`config.mk`:
```
export PLATFORM = asap7
export DESIGN_NAME = dac_frame_sched
export DESIGN_NICKNAME = d
export VERILOG_FILES = /design/src/rtl/dac_frame_sched.sv
export SDC_FILE = /design/constraint.sdc
export NUM_CORES = 1
export LEC_CHECK = 0
export BUFFER_PORTS_ARGS = -buffer_cell BUFx2_ASAP7_75t_R
export CORE_ASPECT_RATIO = 0.7
export CORE_MARGIN = 1.2
export CORE_UTILIZATION = 55
export CORNER = TC
export CTS_CLUSTER_SIZE = 14
export DETAILED_ROUTE_END_ITERATION = 6
export MAX_ROUTING_LAYER = M5
export PLACE_DENSITY = 0.92
export SETUP_SLACK_MARGIN = 50.0
export SLEW_MARGIN = 10
export SYNTH_ARGS = -nofsm -noshare
export SYNTH_HDL_FRONTEND = slang
export SYNTH_SLANG_ARGS = --single-unit
```
`constraint.sdc`:
```
# times in ps, capacitances in fF
create_clock -name clk_4M -period 680 [get_ports clk_4M]
set_input_delay 102 -clock clk_4M [delete_from_list [all_inputs] [get_ports clk_4M]]
set_output_delay 102 -clock clk_4M [all_outputs]
set_load 5 [all_outputs]
```
`src/rtl/dac_frame_sched.sv`:
```
// dac_frame_sched
//   Two-requester frame scheduler that time-shares one 8-bit serial DAC
//   interface between channel A and channel B. Each channel has a one-deep
//   holding register filled through a valid/ready handshake. A free-running
//   4-bit frame counter defines 16-cycle frames (setup 0..7, shift 8..15).
//   At the 7->8 edge one full holder is granted (round-robin or A-priority),
//   its sample is latched onto dac_din/dac_a and dac_scen goes low for the
//   shift phase.
//
// Ports
//   clk_4M            : clock, all state changes on its rising edge
//   rst_n             : asynchronous active-low reset
//   enable            : 1 allows new frame grants
//   a_valid/a_data    : channel-A sample offer
//   a_ready           : channel-A holder empty
//   b_valid/b_data    : channel-B sample offer
//   b_ready           : channel-B holder empty
//   dac_din           : sample driven to the DAC interface din
//   dac_a             : channel select to the DAC interface (1 = A, 0 = B)
//   dac_scen          : active-low frame enable to the DAC interface
//   frame_done        : one-cycle pulse while cnt = 0 after a transfer frame
module dac_frame_sched #(
  parameter logic [3:0] SCEN_SELECT_PRELOAD = 4'b0000,
  parameter logic       RR_EN               = 1'b1
) (
  input  logic       clk_4M,
  input  logic       rst_n,
  input  logic       enable,
  input  logic       a_valid,
  input  logic [7:0] a_data,
  output logic       a_ready,
  input  logic       b_valid,
  input  logic [7:0] b_data,
  output logic       b_ready,
  output logic [7:0] dac_din,
  output logic       dac_a,
  output logic       dac_scen,
  output logic       frame_done
);

  logic [3:0] r_cnt;
  logic       r_a_full;
  logic       r_b_full;
  logic [7:0] r_a_data;
  logic [7:0] r_b_data;
  logic       r_xfer;
  logic       r_last_grant;  // 1 = A was granted last, 0 = B
  logic [7:0] r_din;
  logic       r_dac_a;
  logic       r_done;

  logic       w_decide;
  logic       w_frame_end;
  logic       w_cand_a;
  logic       w_cand_b;
  logic       w_grant_a;
  logic       w_grant_b;
  logic       w_acc_a;
  logic       w_acc_b;

  assign w_decide    = (r_cnt == 4'd7);
  assign w_frame_end = (r_cnt == 4'd15);
  assign w_cand_a    = r_a_full & enable;
  assign w_cand_b    = r_b_full & enable;
  assign w_acc_a     = a_valid & ~r_a_full;
  assign w_acc_b     = b_valid & ~r_b_full;

  // Arbitration only matters on the decision edge; with both channels
  // contending, round-robin grants the channel that did not win last time.
  always_comb begin
    w_grant_a = 1'b0;
    w_grant_b = 1'b0;
    if (w_decide) begin
      if (w_cand_a && w_cand_b) begin
        if (RR_EN) begin
          w_grant_a = ~r_last_grant;
          w_grant_b = r_last_grant;
        end else begin
          w_grant_a = 1'b1;
        end
      end else begin
        w_grant_a = w_cand_a;
        w_grant_b = w_cand_b;
      end
    end
  end

  always_ff @(posedge clk_4M or negedge rst_n) begin
    if (!rst_n) begin
      r_cnt <= SCEN_SELECT_PRELOAD;
    end else begin
      r_cnt <= r_cnt + 4'd1;
    end
  end

  // Holders: a granted holder empties on the decision edge. A holder that is
  // empty cannot be granted, so grant and accept never collide on one channel.
  always_ff @(posedge clk_4M or negedge rst_n) begin
    if (!rst_n) begin
      r_a_full <= 1'b0;
      r_b_full <= 1'b0;
    end else begin
      if (w_grant_a)    r_a_full <= 1'b0;
      else if (w_acc_a) r_a_full <= 1'b1;
      if (w_grant_b)    r_b_full <= 1'b0;
      else if (w_acc_b) r_b_full <= 1'b1;
    end
  end

  // Holder data needs no reset: it is qualified by the full flags.
  always_ff @(posedge clk_4M) begin
    if (w_acc_a) r_a_data <= a_data;
    if (w_acc_b) r_b_data <= b_data;
  end

  // Frame control and DAC-side registers. dac_din/dac_a only move on a
  // grant, so they are stable across the whole shift phase.
  always_ff @(posedge clk_4M or negedge rst_n) begin
    if (!rst_n) begin
      r_xfer       <= 1'b0;
      r_last_grant <= 1'b0;
      r_din        <= 8'h00;
      r_dac_a      <= 1'b0;
      r_done       <= 1'b0;
    end else begin
      r_done <= w_frame_end & r_xfer;
      if (w_grant_a || w_grant_b) begin
        r_xfer       <= 1'b1;
        r_last_grant <= w_grant_a;
        r_dac_a      <= w_grant_a;
        r_din        <= w_grant_a ? r_a_data : r_b_data;
      end else if (w_frame_end) begin
        r_xfer <= 1'b0;
      end
    end
  end

  assign a_ready    = ~r_a_full;
  assign b_ready    = ~r_b_full;
  assign dac_din    = r_din;
  assign dac_a      = r_dac_a;
  // Combinational from reset-cleared r_xfer, so it rises as soon as rst_n falls.
  assign dac_scen   = ~(r_cnt[3] & r_xfer);
  assign frame_done = r_done;

endmodule
```
==> metrics.json, run 1 <==
{
  "run_status": {"value": "completed"},
  "total_routing_resource_utilization_after_global_routing": {"value": 0.08265},
  "worst_skew_pair_latency": {"value": 51, "unit": "ps"},
  "io_buffers": {"value": 33},
  "fin_util": {"value": 0.7055},
  "post_synth_inst_count": {"value": 133},
  "antenna-diode-count": {"value": 0},
  "placement.cell_area": {"value": 23.97, "unit": "µm²"},
  "ir_worst_vdd": {"value": 1.328, "unit": "mV"},
  "clkSlewWorstSetupHoldPaths": {"value": 30, "unit": "ps"},
  "postRouteAntennaNets": {"value": 0},
  "maxSlewViolCount": {"value": 0},
  "die_w": {"value": 9.652, "unit": "µm"},
  "totalWireLength": {"value": 341, "unit": "µm"},
  "via_count_of_the_first_global_routing_pass": {"value": 1282},
  "fp-row-count": {"value": 18},
  "setup_viol_count_final": {"value": 0},
  "syn_area_per_cell": {"value": 0.1523, "unit": "µm²"},
  "ctsResizeCount": {"value": 0},
  "die_height": {"value": 7.476, "unit": "µm"},
  "worst-slew-pin-transition": {"value": 143.6, "unit": "ps"},
  "ctsRootBufferMaster": {"value": "BUFx2_ASAP7_75t_R"},
  "routabilityCongestion": {"value": 0.5677},
  "max_cap_violations": {"value": 0},
  "cp.required": {"value": 723, "unit": "ps"},
  "cts.sinks": {"value": 33},
  "grt_max_degree": {"value": 18},
  "cp-end-kind": {"value": "flip-flop"},
  "synth.top_cells.by_count": {"value": "26 x OA21x2_ASAP7_75t_R, 19 x NAND2x1_ASAP7_75t_R, 17 x DFFASRHQNx1_ASAP7_75t_R, 16 x DFFHQNx1_ASAP7_75t_R, 15 x INVx1_ASAP7_75t_R"},
  "synthTopCellsByArea": {"value": "DFFASRHQNx1_ASAP7_75t_R 32%, DFFHQNx1_ASAP7_75t_R 23%, OA21x2_ASAP7_75t_R 13%, NAND2x1_ASAP7_75t_R 8.2%, OAI22x1_ASAP7_75t_R 5.8%"},
  "timing_hold_violations_final": {"value": 0},
  "synthFlopType": {"value": "DFFASRHQNx1_ASAP7_75t_R"},
  "post_synth_instance_area": {"value": 20.25, "unit": "µm²"},
  "yosys_register_bits": {"value": 33},
  "synth.largest_area_cell": {"value": "DFFASRHQNx1_ASAP7_75t_R"},
  "syn_to_final_growth": {"value": 21.60, "unit": "%"},
  "num-fill-cells": {"value": 176},
  "total_core_area": {"value": 34.90, "unit": "µm²"},
  "fraction_of_final_layout_cells_sized_beyond_drive_strength_1": {"value": 0.4022},
  "postCtsSetupRepairBufs": {"value": 0},
  "fin_setup_tns": {"value": 0, "unit": "ps"},
  "place.detailed.hpwl": {"value": 282.6, "unit": "µm"},
  "number_of_detailed_routing_iterations_run_before_antenna_repair": {"value": 3},
  "via_count": {"value": 1302},
  "timing.fmax": {"value": 3122, "unit": "MHz"},
  "ctsLongestPathBuffers": {"value": 2},
  "grt_pass1_wl": {"value": 580, "unit": "µm"},
  "die_area": {"value": 72.16, "unit": "µm²"},
  "post-synth-top-area-fraction": {"value": 0.3182},
  "floorplan.initialDensity": {"value": 0.5802},
  "pwr_density_cell": {"value": 5446, "unit": "mW/mm²"},
  "synth_seq_area_share": {"value": 0.5486},
  "stdcell_area": {"value": 24.63, "unit": "µm²"},
  "startpoint_type": {"value": "flip-flop"},
  "synth_most_common_cell": {"value": "OA21x2_ASAP7_75t_R"},
  "synth-warning-count": {"value": 1},
  "distinct_cells_synth": {"value": 19},
  "ys_async_sr_fraction": {"value": 0.5152},
  "worst_setup_path_category": {"value": "flip-flop to flip-flop"},
  "design.final.nets": {"value": 204},
  "period_share": {"value": 0.4711},
  "cts_tree": {"value": "done"},
  "hold_buffers": {"value": 0},
  "boundaryPins": {"value": 34},
  "hp-class": {"value": "primary input to async pin"},
  "clock_skew": {"value": 4.515, "unit": "ps"},
  "worstPathArrival": {"value": 363, "unit": "ps"},
  "drcViolationCount": {"value": 0},
  "worst_max_slew_margin_expressed_relative_to_the_limit": {"value": 0.5512},
  "globalRouteOverflowTotal": {"value": 0},
  "drt-vias-per-instance": {"value": 5.918},
  "peak_fanout_along_the_critical_path": {"value": 13},
  "clock_tree.htree_level_count": {"value": 2},
  "total_clock_buffers_created_by_cts": {"value": 5},
  "layout_min_cycle_time": {"value": 320.4, "unit": "ps"},
  "cellLeakagePower": {"value": 0.01762, "unit": "µW"},
  "route.detailed.wl_per_inst": {"value": 1.550, "unit": "µm"},
  "grt_setup_unrepaired": {"value": "no"},
  "detailedRoute.firstIterationViolations": {"value": 25}
}
## final timing paths
check	from	endpoint	slack, ps	cells past startpoint
setup reg to reg	r_cnt[0]	dac_din[4]	360	4
hold / removal	rst_n	frame_done	54	1
max in group asynchronous	rst_n	dac_din[6]	604	1
setup / recovery	r_cnt[0]	dac_din[4]	360	4
hold reg to reg	dac_din[1]	dac_din[1]	56	1
min in group clk_4M	dac_din[1]	dac_din[1]	56	1
## critical path, stage by stage (launching register included)
cell	delay [ps]
DFFASRHQNx1_ASAP7_75t_R	78
OR3x2_ASAP7_75t_R	50
OR3x1_ASAP7_75t_R	79
AOI21x1_ASAP7_75t_R	79
OAI22x1_ASAP7_75t_R	25
## layout by cell type (no fill, tap or decap), types with 2 or more instances in the layout
cell / n
INVx1_ASAP7_75t_R: 15
TIEHIx1_ASAP7_75t_R: 17
NAND2x1_ASAP7_75t_R: 19
OR2x2_ASAP7_75t_R: 2
DFFHQNx1_ASAP7_75t_R: 16
OA21x2_ASAP7_75t_R: 26
AO21x1_ASAP7_75t_R: 2
BUFx2_ASAP7_75t_R: 39
OAI21x1_ASAP7_75t_R: 3
OAI22x1_ASAP7_75t_R: 8
DFFASRHQNx1_ASAP7_75t_R: 17
OR3x1_ASAP7_75t_R: 11
## layout make-up
type	instances	area [µm²]	share of cell area
flip-flops and latches	33	11.11	0.4512
multi-input cells	78	8.004	0.3250
repair buffers	33	2.406	0.09769
well taps	36	1.050	0.04263
tie cells	17	0.7436	0.03020
clock buffers	8	0.6561	0.02664
inverters	15	0.6561	0.02664
## metal layers
layer | track usage | wire [µm] | up-vias
M1 | - | - | 521
M2 | 0.1356 | 120 | 671
M3 | 0.1169 | 156 | 86
M4 | 0.02910 | 43 | 24
M5 | 0.03141 | 21 | 0
M6 | - | 0 | 0
M7 | - | 0 | -
## metrics by stage
step	total power (µW)	hold slack (ps)	setup WS, ps	std cells
after floorplan	95.99	55.15	430.5	149
after global placement	103.2	56.47	369.5	212
after detailed placement	104.1	57.27	363.6	212
after CTS	134.5	52.70	359.2	220
after global routing	138.6	51.53	349.1	220
final	134.1	53.56	359.6	220
## cells by family (layout without fill, tap and decap cells)
group	count (synthesis)	count (layout)	share of synthesized area
DFF	33	33	0.5486
xor gates and xnor gates	2	2	0.01584
AOI/OAI and AO/OA	41	41	0.2275
and+or+nand+nor	35	35	0.1519
buffers and inverters	21	56	0.05400
other	1	17	0.002160
## flip-flops by register name, indices dropped and copies added (netlist names)
signal / cells
r_b_data: 8
r_xfer: 1
r_a_data: 8
dac_a: 1
r_b_full: 1
frame_done: 1
r_a_full: 1
dac_din: 8
r_cnt: 4
## power by group
part	total (µW)	switching, µW	leakage, µW	internal [µW]
clock network	32.1	18.0	0.000665	14.1
logic	33.4	15.4	0.0104	18.0
registers	68.6	6.27	0.00657	62.3
No activity file was read; power rests on OpenSTA's default activity.
==> inputs of run 2 (changes only) <==
--- a/config.mk
+++ b/config.mk
@@ -5,15 +5,16 @@
 export SDC_FILE = /design/constraint.sdc
 export NUM_CORES = 1
 export LEC_CHECK = 0
+export ABC_AREA = 1
 export BUFFER_PORTS_ARGS = -buffer_cell BUFx2_ASAP7_75t_R
 export CORE_ASPECT_RATIO = 0.7
 export CORE_MARGIN = 1.2
-export CORE_UTILIZATION = 55
+export CORE_UTILIZATION = 50
 export CORNER = TC
 export CTS_CLUSTER_SIZE = 14
 export DETAILED_ROUTE_END_ITERATION = 6
 export MAX_ROUTING_LAYER = M5
-export PLACE_DENSITY = 0.92
+export PLACE_DENSITY = 0.88
 export SETUP_SLACK_MARGIN = 50.0
 export SLEW_MARGIN = 10
 export SYNTH_ARGS = -nofsm -noshare
==> constraint.sdc (replaced) <==
# times in ps, capacitances in fF
create_clock -name clk_4M -period 280 [get_ports clk_4M]
set_input_delay 42 -clock clk_4M [delete_from_list [all_inputs] [get_ports clk_4M]]
set_output_delay 42 -clock clk_4M [all_outputs]
set_load 5 [all_outputs]
==> metrics.json, run 2 <==
{
  "clkSlewWorstSetupHoldPaths": {"value": 29, "unit": "ps"},
  "synthTopCellsByArea": {"value": "DFFASRHQNx1_ASAP7_75t_R 28%, DFFHQNx1_ASAP7_75t_R 20%, NAND2x1_ASAP7_75t_R 8.4%, NOR2x1_ASAP7_75t_R 7.6%, AO21x1_ASAP7_75t_R 6.9%"},
  "ctsLongestPathBuffers": {"value": 2},
  "peak_fanout_along_the_critical_path": {"value": 4},
  "clock_skew": {"value": 4.297, "unit": "ps"},
  "hp-class": {"value": "primary input to flip-flop"},
  "cts.sinks": {"value": 33},
  "ys_async_sr_fraction": {"value": 0.5152},
  "placement.cell_area": {"value": 26.93, "unit": "µm²"},
  "max_cap_violations": {"value": 0},
  "grt_max_degree": {"value": 18},
  "clock_tree.htree_level_count": {"value": 2},
  "die_height": {"value": 8.061, "unit": "µm"},
  "synth.largest_area_cell": {"value": "DFFASRHQNx1_ASAP7_75t_R"},
  "worst_hold_slack": {"value": 7.921, "unit": "ps"},
  "timing_hold_violations_final": {"value": 0},
  "fp-row-count": {"value": 20},
  "cp-end-kind": {"value": "output pin"},
  "ctsRootBufferMaster": {"value": "BUFx2_ASAP7_75t_R"},
  "yosys_register_bits": {"value": 33},
  "period_share": {"value": 0.7972},
  "route.detailed.wl_per_inst": {"value": 1.412, "unit": "µm"},
  "most-common-layout-cells": {"value": "41 x BUFx2_ASAP7_75t_R, 22 x NAND2x1_ASAP7_75t_R, 20 x NOR2x1_ASAP7_75t_R"},
  "die_w": {"value": 10.49, "unit": "µm"},
  "timing.fmax": {"value": 4480, "unit": "MHz"},
  "place_ws": {"value": 35.18, "unit": "ps"},
  "cts_tree": {"value": "done"},
  "pwr_density_cell": {"value": 14800, "unit": "mW/mm²"},
  "worst_max_slew_margin_expressed_relative_to_the_limit": {"value": 0.7514},
  "detailedRoute.firstIterationViolations": {"value": 17},
  "distinct_cells_synth": {"value": 19},
  "routabilityCongestion": {"value": 0.5973},
  "leading_cell_type_in_the_layout_fill_and_taps_excluded": {"value": "BUFx2_ASAP7_75t_R"},
  "totalWireLength": {"value": 377, "unit": "µm"},
  "grt-busiest-layer": {"value": "M2"},
  "cellLeakagePower": {"value": 0.02246, "unit": "µW"},
  "post_synth_instance_area": {"value": 22.89, "unit": "µm²"},
  "maxSlewViolCount": {"value": 0},
  "number_of_detailed_routing_iterations_run_before_antenna_repair": {"value": 3},
  "setup_viol_count_final": {"value": 0},
  "place.detailed.hpwl": {"value": 282.1, "unit": "µm"},
  "via_count_of_the_first_global_routing_pass": {"value": 1441},
  "worst_slack": {"value": 56.78, "unit": "ps"},
  "die_area": {"value": 84.54, "unit": "µm²"},
  "postRouteAntennaNets": {"value": 0},
  "ir_worst_vdd": {"value": 4.805, "unit": "mV"},
  "grt_setup_unrepaired": {"value": "yes"},
  "longest_individual_stage_delay_on_the_worst_path": {"value": 84, "unit": "ps"},
  "stdcell_area": {"value": 28.94, "unit": "µm²"},
  "grt_pass1_wl": {"value": 636, "unit": "µm"},
  "globalRouteOverflowTotal": {"value": 0},
  "layout_min_cycle_time": {"value": 223.2, "unit": "ps"},
  "synth.top_cells.by_count": {"value": "22 x NAND2x1_ASAP7_75t_R, 20 x NOR2x1_ASAP7_75t_R, 18 x AO21x1_ASAP7_75t_R, 17 x DFFASRHQNx1_ASAP7_75t_R"},
  "syn_to_final_growth": {"value": 26.43, "unit": "%"},
  "drcViolationCount": {"value": 0},
  "worst_path_max_delay_cell": {"value": "DFFASRHQNx1_ASAP7_75t_R"},
  "cp.required": {"value": 238, "unit": "ps"},
  "total_routing_resource_utilization_after_global_routing": {"value": 0.07549},
  "total_clock_buffers_created_by_cts": {"value": 5},
  "global_route.usage.m2": {"value": 0.1379},
  "fraction_of_final_layout_cells_sized_beyond_drive_strength_1": {"value": 0.3656},
  "global_route.usage.m3": {"value": 0.1036},
  "worst_setup_path_category": {"value": "flip-flop to output pin"},
  "run_status": {"value": "completed"},
  "post-synth-top-area-fraction": {"value": 0.2815},
  "grtUsagem4": {"value": 0.02523},
  "synth-warning-count": {"value": 1},
  "fin_setup_tns": {"value": 0, "unit": "ps"},
  "num-fill-cells": {"value": 227},
  "design.final.nets": {"value": 247},
  "worstPathArrival": {"value": 181, "unit": "ps"},
  "floorplan.initialDensity": {"value": 0.5304},
  "antenna-diode-count": {"value": 0},
  "io_buffers": {"value": 33},
  "worst-slew-pin-transition": {"value": 79.54, "unit": "ps"},
  "via_count": {"value": 1467},
  "synthFlopType": {"value": "DFFASRHQNx1_ASAP7_75t_R"},
  "post_synth_inst_count": {"value": 157},
  "syn_area_per_cell": {"value": 0.1458, "unit": "µm²"},
  "synth_seq_area_share": {"value": 0.4854},
  "total_core_area": {"value": 43.16, "unit": "µm²"},
  "synth_most_common_cell": {"value": "NAND2x1_ASAP7_75t_R"},
  "worstPathCellList": {"value": "INVx1, BUFx2"},
  "fin_util": {"value": 0.6706},
  "worst_skew_pair_latency": {"value": 51, "unit": "ps"},
  "drt-vias-per-instance": {"value": 5.494},
  "startpoint_type": {"value": "flip-flop"},
  "boundaryPins": {"value": 34}
}
## run 2: through the flow
step | power [µW] | instances
4_1_cts | 426.7 | 265
6_report | 428.4 | 267
2_1_floorplan | 326.1 | 173
5_1_grt | 443.2 | 267
3_5_place_dp | 356.7 | 245
3_3_place_gp | 354.5 | 245
## run 2: routing by layer
metal	vias up	wire [µm]	share of wire
M7	-	0	0
M6	0	0	0
M5	0	17	0.045
M4	20	24	0.064
M3	61	172	0.46
M2	779	163	0.43
M1	607	-	-
## run 2: path summary, 6_finish.rpt
path | startpoint | end | slack (ps) | cells past startpoint
min in group asynchronous | rst_n | dac_a | 9 | 2
setup / recovery | dac_a | dac_a | 57 | 2
max in group asynchronous | rst_n | dac_din[4] | 245 | 2
hold reg to reg | r_xfer | frame_done | 60 | 1
hold / removal | a_data[5] | r_a_data[5] | 8 | 2
setup reg to reg | r_a_full | dac_din[0] | 57 | 8
## run 2: logic make-up after synthesis
kind of cell           after synthesis  synth area share
flip-flops                          33            0.4854
XOR/XNOR                             3           0.02102
buffers and inverters               22           0.05732
other                                1          0.001911
AO/OA/AOI/OAI                       30            0.1312
AND/OR/NAND/NOR                     68            0.3032
## run 2: critical path: cells and delay by family (launching register included)
kind     cells  cell delay [ps]
flops        1               84
buf+inv      2               46
## run 2: layout make-up
class	count	area (µm²)	area share
sequential	33	11.11	0.3839
multi-input combinational	101	10.42	0.3602
tap	40	1.166	0.04030
timing repair buffer	49	3.980	0.1375
clock buffer	8	0.5832	0.02015
inverter	19	0.9331	0.03224
tie	17	0.7436	0.02569
## run 2: what timing repair did
item                                   in CTS  in global routing
endpoints found under the hold margin      17                  0
pin swaps                                   1                  1
setup buffers                              11                  2
resized for setup                           1                  4
hold buffers                                1                  0
setup endpoints to repair                  10                  9
## run 2: power by group
| part | total (µW) | internal (µW) | switching (µW) |
|---|---|---|---|
| registers | 212 | 185 | 27.9 |
| logic | 144 | 65.1 | 79.3 |
| clock network | 71.5 | 28.6 | 43.0 |
==> inputs of run 3 (changes only) <==
==> constraint.sdc (replaced) <==
# times in ps, capacitances in fF
create_clock -name clk_4M -period 185 [get_ports clk_4M]
set_input_delay 27.75 -clock clk_4M [delete_from_list [all_inputs] [get_ports clk_4M]]
set_output_delay 27.75 -clock clk_4M [all_outputs]
set_load 5 [all_outputs]
==> metrics.json, run 3 (synthesized netlist as in run 2, its figures left out) <==
{
  "worst_setup_path_category": {"value": "flip-flop to flip-flop"},
  "route.layer.m2.wl": {"value": 198, "unit": "µm"},
  "hp-class": {"value": "primary input to async pin"},
  "route.m4.wl": {"value": 39, "unit": "µm"},
  "grt_setup_unrepaired": {"value": "yes"},
  "via_count_of_the_first_global_routing_pass": {"value": 1756},
  "peak_fanout_along_the_critical_path": {"value": 8},
  "clock_skew": {"value": 5.623, "unit": "ps"},
  "total_core_area": {"value": 43.16, "unit": "µm²"},
  "run_status": {"value": "finished, violations left"},
  "worstSetupEndpoint": {"value": "dac_din[3]"},
  "cts_tree": {"value": "done"},
  "post_layout_nonfiller_instances": {"value": 312},
  "pwr_density_cell": {"value": 21720, "unit": "mW/mm²"},
  "drt-vias-per-instance": {"value": 5.872},
  "syn_to_final_growth": {"value": 55.92, "unit": "%"},
  "setup_viol_count_final": {"value": 29},
  "die_area": {"value": 84.54, "unit": "µm²"},
  "place.detailed.hpwl": {"value": 300.7, "unit": "µm"},
  "boundaryPins": {"value": 34},
  "die_w": {"value": 10.49, "unit": "µm"},
  "die_height": {"value": 8.061, "unit": "µm"},
  "antenna-diode-count": {"value": 0},
  "via_count": {"value": 1832},
  "worstPathArrival": {"value": 263, "unit": "ps"},
  "timing_hold_violations_final": {"value": 0},
  "fin_setup_tns": {"value": -699.4, "unit": "ps"},
  "wl_m3": {"value": 276, "unit": "µm"},
  "totalWireLength": {"value": 537, "unit": "µm"},
  "period_share": {"value": 1.238},
  "cellLeakagePower": {"value": 0.03332, "unit": "µW"},
  "maxSlewViolCount": {"value": 0},
  "fraction_of_final_layout_cells_sized_beyond_drive_strength_1": {"value": 0.5331},
  "worst_skew_pair_latency": {"value": 53, "unit": "ps"},
  "worst_r2r_path_depth": {"value": 7},
  "startpoint_type": {"value": "flip-flop"},
  "grt_max_degree": {"value": 18},
  "io_buffers": {"value": 33},
  "failed_checks": {"value": "setup timing"},
  "most-common-layout-cells": {"value": "44 x BUFx2_ASAP7_75t_R, 35 x BUFx3_ASAP7_75t_R, 19 x NAND2x1_ASAP7_75t_R"},
  "dp_cells": {"value": 261},
  "leading_cell_type_in_the_layout_fill_and_taps_excluded": {"value": "BUFx2_ASAP7_75t_R"},
  "number_of_detailed_routing_iterations_run_before_antenna_repair": {"value": 3},
  "detailedRoute.firstIterationViolations": {"value": 27},
  "total_routing_resource_utilization_after_global_routing": {"value": 0.09661},
  "clkSlewWorstSetupHoldPaths": {"value": 34, "unit": "ps"},
  "clock_tree.htree_level_count": {"value": 2},
  "routabilityCongestion": {"value": 0.5944},
  "ctsLongestPathBuffers": {"value": 2},
  "worst_slack": {"value": -44.08, "unit": "ps"},
  "cp-startpoint": {"value": "r_cnt[3]"},
  "max_cap_violations": {"value": 0},
  "cp.required": {"value": 219, "unit": "ps"},
  "design.final.nets": {"value": 292},
  "route.detailed.wl_per_inst": {"value": 1.721, "unit": "µm"},
  "floorplan.initialDensity": {"value": 0.5304},
  "total_clock_buffers_created_by_cts": {"value": 5},
  "timing.fmax": {"value": 4365, "unit": "MHz"},
  "globalRouteOverflowTotal": {"value": 0},
  "grt_pass1_wl": {"value": 807, "unit": "µm"},
  "fp-row-count": {"value": 20},
  "ctsRootBufferMaster": {"value": "BUFx2_ASAP7_75t_R"},
  "timing.reg2reg.setup_slack": {"value": -44, "unit": "ps"},
  "worst_max_slew_margin_expressed_relative_to_the_limit": {"value": 0.7595},
  "worst-slew-pin-transition": {"value": 76.96, "unit": "ps"},
  "critical_path.reg2reg.endpoint": {"value": "dac_din[3]"},
  "postRouteAntennaNets": {"value": 0},
  "ir_worst_vdd": {"value": 9.092, "unit": "mV"},
  "layout_min_cycle_time": {"value": 229.1, "unit": "ps"},
  "crit-reg2reg-launch": {"value": "r_cnt[3]"},
  "cp-end-kind": {"value": "flip-flop"},
  "cts.sinks": {"value": 33},
  "drcViolationCount": {"value": 0}
}
run 3: final cells by class:
class	instances	area [µm²]
flip-flops and latches	33	11.11
tie cells	17	0.7436
repair buffers	91	8.617
inverters	19	0.9769
well taps	40	1.166
clock buffers	8	0.8019
multi-input cells	104	12.28
fillers	171	7.465
run 3: worst min path at each step:
stage	slack [ps]	end	start
final	7	r_cnt[2]	rst_n
after global routing	5	r_b_data[5]	b_data[5]
after CTS	9	r_a_data[3]	a_data[3]
after detailed placement	39	r_a_full	rst_n
after global placement	39	r_a_full	rst_n
after floorplan	7	dac_a	rst_n
run 3: stage by stage:
stage | instance area, µm² | hold slack, ps | util | setup WS [ps] | power, µW
2_1_floorplan | 23.79 | 6.587 | - | -72.36 | 493.9
3_3_place_gp | 28.82 | 39.18 | 0.6679 | -26.14 | 544.2
3_5_place_dp | 28.82 | 39.37 | 0.6679 | -30.10 | 547.7
4_1_cts | 33.94 | 9.147 | 0.7865 | -34.42 | 747.9
5_1_grt | 35.69 | 5.430 | 0.8270 | -49.71 | 798.6
6_report | 35.69 | 6.737 | 0.8270 | -44.08 | 775.3
run 3: timing repair:
action / 4_1_cts / 5_1_grt
hold endpoints to repair: 34 / 0
pin swaps: 12 / 7
hold buffers: 19 / 0
resized for setup: 41 / 13
endpoints found under the setup margin: 45 / 45
setup buffers: 14 / 7
cloned: 0 / 3
run 3: metal layers:
| layer | part of all wire | global-route usage | up-vias |
|---|---|---|---|
| M6 | 0 | - | 0 |
| M4 | 0.073 | 0.02903 | 30 |
| M3 | 0.51 | 0.1538 | 92 |
| M1 | - | - | 695 |
| M7 | 0 | - | - |
| M2 | 0.37 | 0.1519 | 1015 |
| M5 | 0.041 | 0.02661 | 0 |
run 3: report_power, final:
group          switching, µW  internal [µW]  total (µW)
clock                   72.1           69.6         142
sequential              51.8            279         331
combinational            145            158         303
total                    269            507         775
run 3: critical path, stage by stage, from the launching register on:
cell and delay (ps):
DFFASRHQNx1_ASAP7_75t_R 72, BUFx3_ASAP7_75t_R 28, NAND2x2_ASAP7_75t_R 14, NOR2x2_ASAP7_75t_R 21, BUFx12f_ASAP7_75t_R 28, NAND3x2_ASAP7_75t_R 15, NAND2x1_ASAP7_75t_R 14, OAI21x1_ASAP7_75t_R 14
